==> config.mk <==
export PLATFORM = asap7
export DESIGN_NAME = soc_run_controller
export DESIGN_NICKNAME = d
export VERILOG_FILES = /design/src/rtl/soc_run_pkg.sv /design/src/rtl/button_debounce.sv /design/src/rtl/soc_run_controller.sv
export SDC_FILE = /design/constraint.sdc
export NUM_CORES = 1
export LEC_CHECK = 0
export BUFFER_PORTS_ARGS = -buffer_cell BUFx2_ASAP7_75t_R
export CORE_MARGIN = 1.2
export CORE_UTILIZATION = 55
export CORNER = TC
export DETAILED_ROUTE_END_ITERATION = 6
export PLACE_DENSITY = 0.89
export REMOVE_ABC_BUFFERS = 1
export SYNTH_ARGS = -nofsm -noshare
export SYNTH_HDL_FRONTEND = slang
export SYNTH_HIERARCHICAL = 1
export SYNTH_MINIMUM_KEEP_SIZE = 0
export SYNTH_SLANG_ARGS = --single-unit
==> constraint.sdc <==
# times in ps, capacitances in fF
create_clock -name clk -period 365 [get_ports clk]
set_input_delay 36.5 -clock clk [delete_from_list [all_inputs] [get_ports clk]]
set_output_delay 36.5 -clock clk [all_outputs]
set_load 5 [all_outputs]
==> src/rtl/soc_run_pkg.sv <==
`default_nettype none
// ============================================================================
// Module   : soc_run_pkg
// Purpose  : Shared types for the hack_soc run controller. Provides the
//            run-state encoding seen on the run_state output.
// Contents : RUN_STATE_W - width of the run_state encoding
//            run_state_t - LOAD/RELEASE/RUN/PAUSE/STEP state enumeration
// Revision : 1.0 - initial release
// ============================================================================
package soc_run_pkg;

    localparam int RUN_STATE_W = 3;

    typedef enum logic [RUN_STATE_W-1:0] {
        ST_LOAD    = 3'd0,
        ST_RELEASE = 3'd1,
        ST_RUN     = 3'd2,
        ST_PAUSE   = 3'd3,
        ST_STEP    = 3'd4
    } run_state_t;

endpackage
`default_nettype wire

==> src/rtl/button_debounce.sv <==
`default_nettype none
// ============================================================================
// Module   : button_debounce
// Purpose  : Two-flop synchronizer plus stability counter for one raw button.
//            The debounced level follows the synchronized input only after
//            CYCLES consecutive samples that differ from the current level.
// Ports    : clk     - board clock
//            reset_n - synchronous active-low reset
//            button  - raw, asynchronous, active-high button
//            level   - debounced button level
//            press   - one-cycle pulse on each debounced 0->1 transition
// Revision : 1.0 - initial release
// ============================================================================
module button_debounce #(
    parameter int CYCLES = 40
) (
    input  logic clk,
    input  logic reset_n,
    input  logic button,
    output logic level,
    output logic press
);

    localparam int              CNT_W  = $clog2(CYCLES + 1);
    localparam logic [CNT_W-1:0] c_last = CNT_W'(CYCLES - 1);

    logic             r_sync0;
    logic             r_sync1;
    logic [CNT_W-1:0] r_cnt;

    always_ff @(posedge clk) begin
        if (!reset_n) begin
            r_sync0 <= 1'b0;
            r_sync1 <= 1'b0;
            r_cnt   <= '0;
            level   <= 1'b0;
            press   <= 1'b0;
        end else begin
            r_sync0 <= button;
            r_sync1 <= r_sync0;
            press   <= 1'b0;
            // r_cnt holds how many consecutive samples have disagreed with
            // the current level; any agreeing sample restarts the count.
            if (r_sync1 != level) begin
                if (r_cnt == c_last) begin
                    level <= r_sync1;
                    press <= r_sync1;
                    r_cnt <= '0;
                end else begin
                    r_cnt <= r_cnt + 1'b1;
                end
            end else begin
                r_cnt <= '0;
            end
        end
    end

endmodule
`default_nettype wire

==> src/rtl/soc_run_controller.sv <==
`default_nettype none
// ============================================================================
// Module   : soc_run_controller
// Purpose  : Run control for FPGA builds of hack_soc. Produces a single-cycle
//            clock enable from a programmable divider, sequences ROM loading
//            and CPU reset release, and offers run/pause and burst stepping
//            from two debounced buttons.
// Ports    : clk, reset_n          - board clock, synchronous active-low reset
//            btn_run_pause, btn_step - raw active-high buttons
//            div_sel               - tick period = 2^div_sel clk cycles
//            step_count            - ticks per step press (0 treated as 1)
//            load_done             - ROM loader finished (level)
//            load_run              - run request to the ROM loader
//            hack_external_reset   - reset hold for the CPU core
//            soc_clk_en            - one-clk enable pulse for soc and loader
//            run_state             - current state encoding
//            cycle_count           - ticks issued since reset release
// Revision : 1.0 - initial release
// ============================================================================
module soc_run_controller
    import soc_run_pkg::*;
#(
    parameter int DIV_WIDTH         = 15,
    parameter int DEBOUNCE_CYCLES   = 40,
    parameter int BURST_WIDTH       = 8,
    parameter int START_PAUSED      = 0,
    parameter int CYCLE_COUNT_WIDTH = 32
) (
    input  logic                             clk,
    input  logic                             reset_n,
    input  logic                             btn_run_pause,
    input  logic                             btn_step,
    input  logic [$clog2(DIV_WIDTH+1)-1:0]   div_sel,
    input  logic [BURST_WIDTH-1:0]           step_count,
    input  logic                             load_done,
    output logic                             load_run,
    output logic                             hack_external_reset,
    output logic                             soc_clk_en,
    output logic [RUN_STATE_W-1:0]           run_state,
    output logic [CYCLE_COUNT_WIDTH-1:0]     cycle_count
);

    localparam int SEL_W = $clog2(DIV_WIDTH + 1);

    logic [DIV_WIDTH-1:0]   r_div_cnt;
    logic [DIV_WIDTH-1:0]   w_mask;
    logic [SEL_W-1:0]       w_sel;
    logic                   w_tick;
    run_state_t             r_state;
    logic [BURST_WIDTH-1:0] r_burst;
    logic                   w_rp_press;
    logic                   w_st_press;
    logic                   w_rp_level_unused;
    logic                   w_st_level_unused;

    button_debounce #(.CYCLES(DEBOUNCE_CYCLES)) u_db_run_pause (
        .clk     (clk),
        .reset_n (reset_n),
        .button  (btn_run_pause),
        .level   (w_rp_level_unused),
        .press   (w_rp_press)
    );

    button_debounce #(.CYCLES(DEBOUNCE_CYCLES)) u_db_step (
        .clk     (clk),
        .reset_n (reset_n),
        .button  (btn_step),
        .level   (w_st_level_unused),
        .press   (w_st_press)
    );

    // Tick when the low div_sel bits of the free-running counter are all
    // ones; out-of-range selections saturate at the full counter width.
    always_comb begin
        w_sel  = (div_sel > SEL_W'(DIV_WIDTH)) ? SEL_W'(DIV_WIDTH) : div_sel;
        w_mask = '0;
        for (int i = 0; i < DIV_WIDTH; i++) begin
            if (SEL_W'(i) < w_sel) begin
                w_mask[i] = 1'b1;
            end
        end
        w_tick = ((r_div_cnt & w_mask) == w_mask);
    end

    // The enable is the only unregistered output so the soc sees the tick
    // in the same cycle the divider produces it.
    always_comb begin
        soc_clk_en = 1'b0;
        case (r_state)
            ST_LOAD, ST_RUN, ST_STEP: soc_clk_en = w_tick;
            default:                  soc_clk_en = 1'b0;
        endcase
    end

    assign run_state = r_state;

    always_ff @(posedge clk) begin
        if (!reset_n) begin
            r_div_cnt           <= '0;
            r_state             <= ST_LOAD;
            r_burst             <= '0;
            load_run            <= 1'b0;
            hack_external_reset <= 1'b1;
            cycle_count         <= '0;
        end else begin
            r_div_cnt <= r_div_cnt + 1'b1;

            // Ticks spent feeding the ROM loader are not CPU cycles.
            if (soc_clk_en && (r_state != ST_LOAD)) begin
                cycle_count <= cycle_count + 1'b1;
            end

            case (r_state)
                ST_LOAD: begin
                    load_run <= 1'b1;
                    if (load_done && w_tick) begin
                        r_state <= ST_RELEASE;
                    end
                end
                ST_RELEASE: begin
                    load_run            <= 1'b0;
                    hack_external_reset <= 1'b0;
                    r_state             <= (START_PAUSED != 0) ? ST_PAUSE : ST_RUN;
                end
                ST_RUN: begin
                    if (w_rp_press) begin
                        r_state <= ST_PAUSE;
                    end
                end
                ST_PAUSE: begin
                    if (w_rp_press) begin
                        r_state <= ST_RUN;
                    end else if (w_st_press) begin
                        r_state <= ST_STEP;
                        r_burst <= (step_count == '0) ? BURST_WIDTH'(1) : step_count;
                    end
                end
                ST_STEP: begin
                    if (w_rp_press) begin
                        r_state <= ST_RUN;
                    end else if (w_tick) begin
                        r_burst <= r_burst - 1'b1;
                        if (r_burst == BURST_WIDTH'(1)) begin
                            r_state <= ST_PAUSE;
                        end
                    end
                end
                default: begin
                    r_state <= ST_LOAD;
                end
            endcase
        end
    end

endmodule
`default_nettype wire

Yosys cells after proc, flatten, opt, wreduce, memory -nomap -nowiden
Cells that the tools add are included.
{"block": "totals", "regBits": 80, "latch_bits": 0, "ramBits": 0, "mem_bits_ro": 0, "in_bits": 17, "elab_cells": 106, "n_memories": 0}
{"block": "classes", "n_addsub": 5, "n_mul": 0, "div_mod_pow": 0, "order_cmp": 15, "eq_ne": 19, "shifts": 0, "muxes": 31, "bitwise_logic": 4, "reduce_logical": 16}
{"operator": "8-bit 2-to-1 mux", "count": 5}
{"operator": "32-bit by 1-bit adder with 32-bit output, second input constant", "count": 1}
{"operator": "4-bit < comparator, first input constant", "count": 7}
{"operator": "3-bit 2-to-1 mux", "count": 7}
{"operator": "3-bit by 4-bit < comparator with 1-bit output, first input constant", "count": 4}
{"operator": "1-bit 2-to-1 mux", "count": 16}
{"operator": "8-bit one-hot mux with 2 select lines", "count": 1}
{"operator": "15-bit by 1-bit adder with 15-bit output, second input constant", "count": 1}
{"operator": "15-bit AND", "count": 1}
{"operator": "15-bit equality test", "count": 1}
{"operator": "3-bit one-hot mux with 5 select lines", "count": 1}
{"operator": "6-bit by 1-bit adder with 6-bit output, second input constant", "count": 2}
{"operator": "6-bit equality test, second input constant", "count": 2}
{"operator": "5-bit AND reduction", "count": 2}
{"operator": "3-bit OR reduction", "count": 3}
{"operator": "8-bit by 1-bit equality test with 1-bit output, second input constant", "count": 1}
{"operator": "8-bit zero test", "count": 1}
{"operator": "1-bit by 4-bit < comparator with 1-bit output, first input constant", "count": 2}
{"operator": "2-bit by 4-bit < comparator with 1-bit output, first input constant", "count": 2}
{"operator": "2-bit != test, second input constant", "count": 4}
{"operator": "8-bit by 1-bit subtractor with 8-bit output, second input constant", "count": 1}
{"operator": "3-bit by 2-bit equality test with 1-bit output, second input constant", "count": 2}
{"operator": "3-bit by 2-bit != test with 1-bit output, second input constant", "count": 2}
{"operator": "3-bit AND reduction", "count": 2}
{"operator": "12 further kinds", "count": 19}

Depth between registers and ports, before layout
Gate-level depths: netlist (run 1).
{"block": "depth", "word_depth": 7, "mapped_depth": 9, "depth_no_buf": 7}

By module
The synthesis (run 1) kept the hierarchy.
{"module": "soc_run_controller", "instances": 1, "cells_per_inst": 402, "area_per_inst_um2": 49.616, "seq_area_each_um2": 17.496}
{"module": "button_debounce", "instances": 2, "cells_per_inst": 43, "area_per_inst_um2": 5.847, "seq_area_each_um2": 2.916}

Worst setup path after synthesis (run 1)
OpenSTA, ideal clock, no wires.
{"block": "synth_path", "kind": "register to register", "start": "register cycle_count[1]", "end": "register cycle_count[24]", "setup_ps": 5.7, "t_arrival_ps": 334.1, "t_required_ps": 359.3, "path_slack_ps": 25.2, "stages_incl_launch_ff": 8, "n_path_buf": 1, "period_less_slack_ps": 339.8, "path_cell_list": "DFFHQNx1 OR4x1 OR5x1 OR5x1 OR3x1 BUFx6f OA211x2 AO21x2"}
{"block": "synth_via", "elab_chain_len": 1}
{"item": "from (decl)", "line_no": "soc_run_controller.sv:40", "rtl": "output logic [CYCLE_COUNT_WIDTH-1:0] cycle_count"}
{"item": "from (signal assigned)", "line_no": "soc_run_controller.sv:110", "rtl": "cycle_count <= cycle_count + 1'b1;"}
{"item": "32-bit by 1-bit adder with 32-bit output", "line_no": "soc_run_controller.sv:110"}
No other way between the ends.
A chain may end at the register's enable or synchronous reset.

Worst setup path after layout (run 1)
{"block": "layout_path", "start": "register r_div_cnt[7]", "end": "register cycle_count[16]"}
{"block": "layout_via", "elab_chain_len": 4}
{"item": "from (decl)", "line_no": "soc_run_controller.sv:45", "rtl": "logic [DIV_WIDTH-1:0] r_div_cnt;"}
{"item": "from (signal assigned)", "line_no": "soc_run_controller.sv:106", "rtl": "r_div_cnt <= r_div_cnt + 1'b1;"}
{"item": "15-bit AND", "line_no": "soc_run_controller.sv:82", "rtl": "w_tick = ((r_div_cnt & w_mask) == w_mask);"}
{"item": "15-bit equality test", "line_no": "soc_run_controller.sv:82"}
{"item": "1-bit 2-to-1 mux", "line_no": "soc_run_controller.sv:89", "rtl": "case (r_state)"}
{"item": "1-bit logical AND", "line_no": "soc_run_controller.sv:109", "rtl": "if (soc_clk_en && (r_state != ST_LOAD)) begin"}
No other way between the ends.

==> results of run 1 <==
-- per-stage QoR --
stage	instances	setup WS, ps	hold slack [ps]	total power [mW]
floorplan	465	6.927	36.96	0.2856
global placement	612	17.74	57.21	0.2954
detailed placement	612	9.134	59.23	0.2958
CTS	638	1.826	6.511	0.4568
global route	640	1.452	4.953	0.4666
finish	640	4.503	9.719	0.4560
-- area by class of cell --
cell class	count	area share
Clock buffer	14	0.02298
Clock inverter	2	0.002716
Inverter	71	0.04471
Multi-Input combinational cell	314	0.4716
Sequential cell	80	0.3343
Tap cell	76	0.03176
Timing Repair Buffer	83	0.09193
-- per-layer routing --
metal  global-route usage  wire [um]
M6                      0          0
M3                 0.1615        543
M5                0.03289         43
M4                0.02383         95
M7                      0          0
M2                 0.1784        410
-- worst max-delay path, delay by kind of cell (launching register included) --
kind                   cells  cell delay (ps)
DFF                        1               67
and+or+nand+nor            4              189
AOI/OAI and AO/OA          2               52
buffers and inverters      1               29
-- where the power goes --
part	switching [mW]	internal [mW]
Combinational	0.0122	0.0125
Sequential	0.00191	0.259
Clock	0.0919	0.0788
-- flip-flops by register name (all words and copies together) (netlist names), 3 cells and up --
name,cells
u_db_run_pause/r_cnt,6
r_div_cnt,15
run_state,3
cycle_count,32
u_db_step/r_cnt,6
r_burst,8
-- final timing paths --
kind / start / to / slack [ps] / cells past startpoint
max reg2reg: r_div_cnt[7] / cycle_count[16] / 5 / 7
min reg2reg: u_db_step/r_sync0 / u_db_step/r_sync1 / 53 / 2
max: r_div_cnt[7] / cycle_count[16] / 5 / 7
min: step_count[6] / r_burst[6] / 10 / 4
-- timing repair --
| action | in CTS | in global routing |
|---|---|---|
| setup buffers | 5 | 2 |
| hold endpoints to repair | 3 | 0 |
| gates resized for setup | 0 | 2 |
| pin swaps | 1 | 0 |
| hold buffers | 5 | 0 |
| endpoints found under the setup margin | 1 | 3 |
==> impl_metrics.py, run 1 <==
metrics = {
    "detailed_routing": {
        "wl_per_cell_um": 1.709,
        "first_pass_iters": 4,
        "ant_nets": 0,
        "viasPerCell": 7.003,
        "drt_iter0_drc": 86,
        "num_vias": 4482,
        "drc": 0,
        "wirelength_mm": 1.094,
    },
    "timing": {
        "rsz0062_at_grt": "false",
        "setup_tns_ps": 0,
        "report.final.slew_viol_count": 0,
        "fin_crit_sh": 0.9877,
        "worst-slew-pin-transition_ps": 170.4,
        "slew_headroom": 0.4675,
        "hold_viol": 0,
        "finalClockSkew_ps": 8.137,
        "max_freq_ghz": 2.774,
        "fin_crit_ps": 360.5,
        "finalSetupViolCount": 0,
    },
    "cts": {
        "clock_sinks": 80,
        "cts-buffers-inserted": 9,
        "clock_latency_ps": 69,
        "root_buffer": "BUFx2",
        "cts_buffer_depth": 2,
        "htreeDepth": 3,
        "path_clk_slew_ps": 43,
        "cts_tree": "done",
    },
    "worst_setup_path": {
        "path_max_fanout": 16,
        "worstPathCellList": "AO32x1 -> OR2x4 -> OR4x2 -> BUFx3 -> OR3x2 -> OR4x1 -> AOI221x1",
        "critPathSlowestCell": "DFFHQNx1",
        "worstPathArrival_ps": 411,
        "setup.worst_path.end_class": "flop",
        "startpoint_type": "flop",
        "slowest_delay_ps": 67,
        "crit_type": "flop to flop",
        "worstPathRequired_ps": 416,
    },
    "status": {
        "status": "completed",
    },
    "worst_hold_path": {
        "hold_class": "input port to flop",
    },
    "synth": {
        "avgSynthCellArea_um2": 0.1260,
        "synth_warnings": 34,
        "synthCells": 486,
        "netlist_area_um2": 61.22,
    },
    "global_routing": {
        "grt_overflow_total": 0,
        "grt_pass1_vias": 4056,
        "grt_pass1_wl_mm": 1.805,
        "grt_max_degree": 50,
        "grt_usage": 0.08109,
    },
    "floorplan": {
        "start_util": 0.5696,
        "ios": 55,
        "dieWidth_um": 12.95,
        "dieArea_um2": 167.7,
        "die_y_um": 12.95,
        "core_um2": 107.5,
        "rows": 38,
    },
    "placed_design": {
        "hpwl_um": 818.4,
        "portBuffers": 54,
        "gp_congestion": 0.5378,
        "placed_cell_area_um2": 66.98,
    },
    "run": {
        "maxCapViolCount": 0,
    },
    "layout": {
        "finalNetCount": 576,
        "synthToLayoutAreaGrowth_pct": 13.98,
        "regArea_um2": 23.33,
        "fin_area_um2": 69.78,
        "final_cell_mix": "DFFHQNx1, INVx1, BUFx2",
        "fillers": 548,
        "drive_gt1_frac": 0.3865,
        "final_common_cell": "DFFHQNx1",
        "fin_util": 0.6492,
        "num_antenna_cells": 0,
        "multi_input_area_um2": 32.91,
    },
    "power_and_ir_drop": {
        "vdd.ir_drop.worst_mv": 3.049,
        "p_leak_nw": 69.23,
        "pwr_density_cell_nw_per_um2": 6535,
    },
}
Power figures use the tool's default switching activity.
==> run 2, diff against run 1 <==
==> constraint.sdc (replaced) <==
# times in ps, capacitances in fF
create_clock -name clk -period 420 [get_ports clk]
set_input_delay 42 -clock clk [delete_from_list [all_inputs] [get_ports clk]]
set_output_delay 42 -clock clk [all_outputs]
set_load 5 [all_outputs]
==> run 2 against run 1 <==
Effect of this change: sequential power decreased by 13%; setup slack improved by 22 ps; clock power decreased by 19%; routed wire length decreased by 1.2%; clock skew decreased by 0.30 ps; final cell count decreased by 3.4%; global-route usage decreased by 0.15 points; non-clock buffer count decreased by 22; critical endpoint is now soc_clk_en.
==> impl_metrics.py, run 2 (synthesis results as in run 1) <==
metrics = {
    "timing": {
        "worst-slew-pin-transition_ps": 145.7,
        "fin_crit_sh": 0.9370,
        "slew_headroom": 0.5445,
        "hold_viol": 0,
        "finalSetupViolCount": 0,
        "timing.final.ws_setup_ps": 26.45,
        "report.final.slew_viol_count": 0,
        "finalClockSkew_ps": 7.839,
        "setup_tns_ps": 0,
        "rsz0062_at_grt": "false",
        "max_freq_ghz": 2.541,
        "fin_crit_ps": 393.6,
    },
    "layout": {
        "largest_register_ffs": 32,
        "final_cell_mix": "DFFHQNx1, INVx1, BUFx2",
        "drive_gt1_frac": 0.3598,
        "synthToLayoutAreaGrowth_pct": 10.55,
        "num_antenna_cells": 0,
        "fin_area_um2": 67.68,
        "finalNetCount": 554,
        "top_register": "cycle_count",
        "final_common_cell": "DFFHQNx1",
        "largest_registers": "cycle_count x32, r_div_cnt x15, r_burst x8",
    },
    "detailed_routing": {
        "first_pass_iters": 4,
        "num_vias": 4395,
        "wirelength_mm": 1.081,
        "drc": 0,
        "viasPerCell": 7.112,
        "ant_nets": 0,
        "drt_iter0_drc": 118,
        "wl_per_cell_um": 1.749,
    },
    "worst_setup_path": {
        "crit_type": "flop to output port",
        "worstPathCellList": "AO211x2 -> OA211x2 -> OR4x2 -> OR2x2 -> NOR3x1 -> BUFx2",
        "worstPathRequired_ps": 378,
        "reg2reg_to": "cycle_count[24]",
        "startpoint_type": "flop",
        "setup.worst_path.end_class": "output port",
        "slowest_delay_ps": 74,
        "worstPathArrival_ps": 352,
        "crit_cells": 6,
        "critPathSlowestCell": "DFFHQNx1",
        "r2r_cells": 6,
        "r2r_slack_ps": 29,
        "r2r-start": "cycle_count[1]",
        "path_max_fanout": 13,
        "startpoint": "r_div_cnt[10]",
        "crit_buf_inv": 1,
        "cp-endpoint": "soc_clk_en",
        "crit_family": "simple AND/OR/NAND/NOR gates",
    },
    "cts": {
        "cts_buffer_depth": 2,
        "cts_setup_buffers": 0,
        "root_buffer": "BUFx2",
        "clock_latency_ps": 69,
        "clock_sinks": 80,
        "htreeDepth": 3,
        "path_clk_slew_ps": 44,
        "cts_tree": "done",
        "cts-buffers-inserted": 9,
    },
    "global_routing": {
        "grt_pass1_vias": 4173,
        "grt_overflow_total": 0,
        "grt_usage": 0.07960,
        "grt_pass1_wl_mm": 1.796,
        "grt_max_degree": 43,
    },
    "floorplan": {
        "ios": 55,
        "dieArea_um2": 167.7,
        "core_um2": 107.5,
        "start_util": 0.5696,
        "die_y_um": 12.95,
        "rows": 38,
        "dieWidth_um": 12.95,
    },
    "placed_design": {
        "hpwl_um": 800.8,
        "portBuffers": 54,
        "placed_cell_area_um2": 65.67,
        "dpl_worst_slack_ps": 41.91,
        "gp_congestion": 0.5486,
    },
    "run": {
        "maxCapViolCount": 0,
    },
    "worst_hold_path": {
        "hold_class": "input port to flop",
    },
    "power_and_ir_drop": {
        "pwr_density_cell_nw_per_um2": 5716,
        "vdd.ir_drop.worst_mv": 2.754,
        "p_leak_nw": 64.34,
    },
    "status": {
        "status": "completed",
    },
}
## run 2: cell types whose count changed in the layout (fill, tap and decap cells not counted), sizes merged
cell / delta
INV: +3
BUF: -25
## run 2: how the worst min path moves through the flow
stage                     from                 to  slack (ps)  depth (start not counted)
6_report         step_count[5]         r_burst[5]          14                          4
3_5_place_dp   cycle_count[26]    cycle_count[26]          58                          1
3_3_place_gp   cycle_count[26]    cycle_count[26]          57                          1
4_1_cts               btn_step  u_db_step/r_sync0         0.7                          3
2_1_floorplan          reset_n    cycle_count[26]          42                          2
5_1_grt          step_count[5]         r_burst[5]           9                          4
## run 2: final cells by class
cell class / count / area (um2)
Clock buffer: 11 / 1.210
Clock inverter: 5 / 0.4374
Fill cell: 533 / 39.80
Inverter: 71 / 3.120
Multi-Input combinational cell: 314 / 32.89
Sequential cell: 80 / 23.33
Tap cell: 76 / 2.216
Timing Repair Buffer: 61 / 4.476
## run 2: report_power, final
part | switching [mW] | total (mW) | internal (mW)
Sequential | 0.00185 | 0.227 | 0.225
Clock | 0.0839 | 0.139 | 0.0555
Combinational | 0.0103 | 0.0208 | 0.0104
Total | 0.0961 | 0.387 | 0.291
## run 2: per-layer routing
layer / GRT usage / vias up / routed length (um)
M1: - / 1778 / -
M2: 0.1733 / 2358 / 416
M3: 0.1648 / 216 / 540
M4: 0.02121 / 43 / 86
M5: 0.02823 / 0 / 38
M6: 0 / 0 / 0
M7: 0 / - / 0
## run 2: worst min-delay path, delay by kind of cell
kind            cells  cell delay, ps
compound gates      2              36
buf+inv             2              23
## run 2: timing repair
item                                    4_1_cts  5_1_grt
endpoints found under the setup margin        0        0
hold endpoints to repair                      3        2
hold buffers                                  3        2
gates resized for setup                       0        0
## run 2: metrics by stage
stage | power, mW | hold slack [ps] | instances | utilization
2_1_floorplan | 0.2482 | 42.46 | 465 | -
3_3_place_gp | 0.2567 | 56.62 | 597 | 0.6110
3_5_place_dp | 0.2571 | 57.56 | 597 | 0.6110
4_1_cts | 0.3877 | 0.7385 | 616 | 0.6283
5_1_grt | 0.3957 | 9.233 | 618 | 0.6297
6_report | 0.3868 | 13.61 | 618 | 0.6297
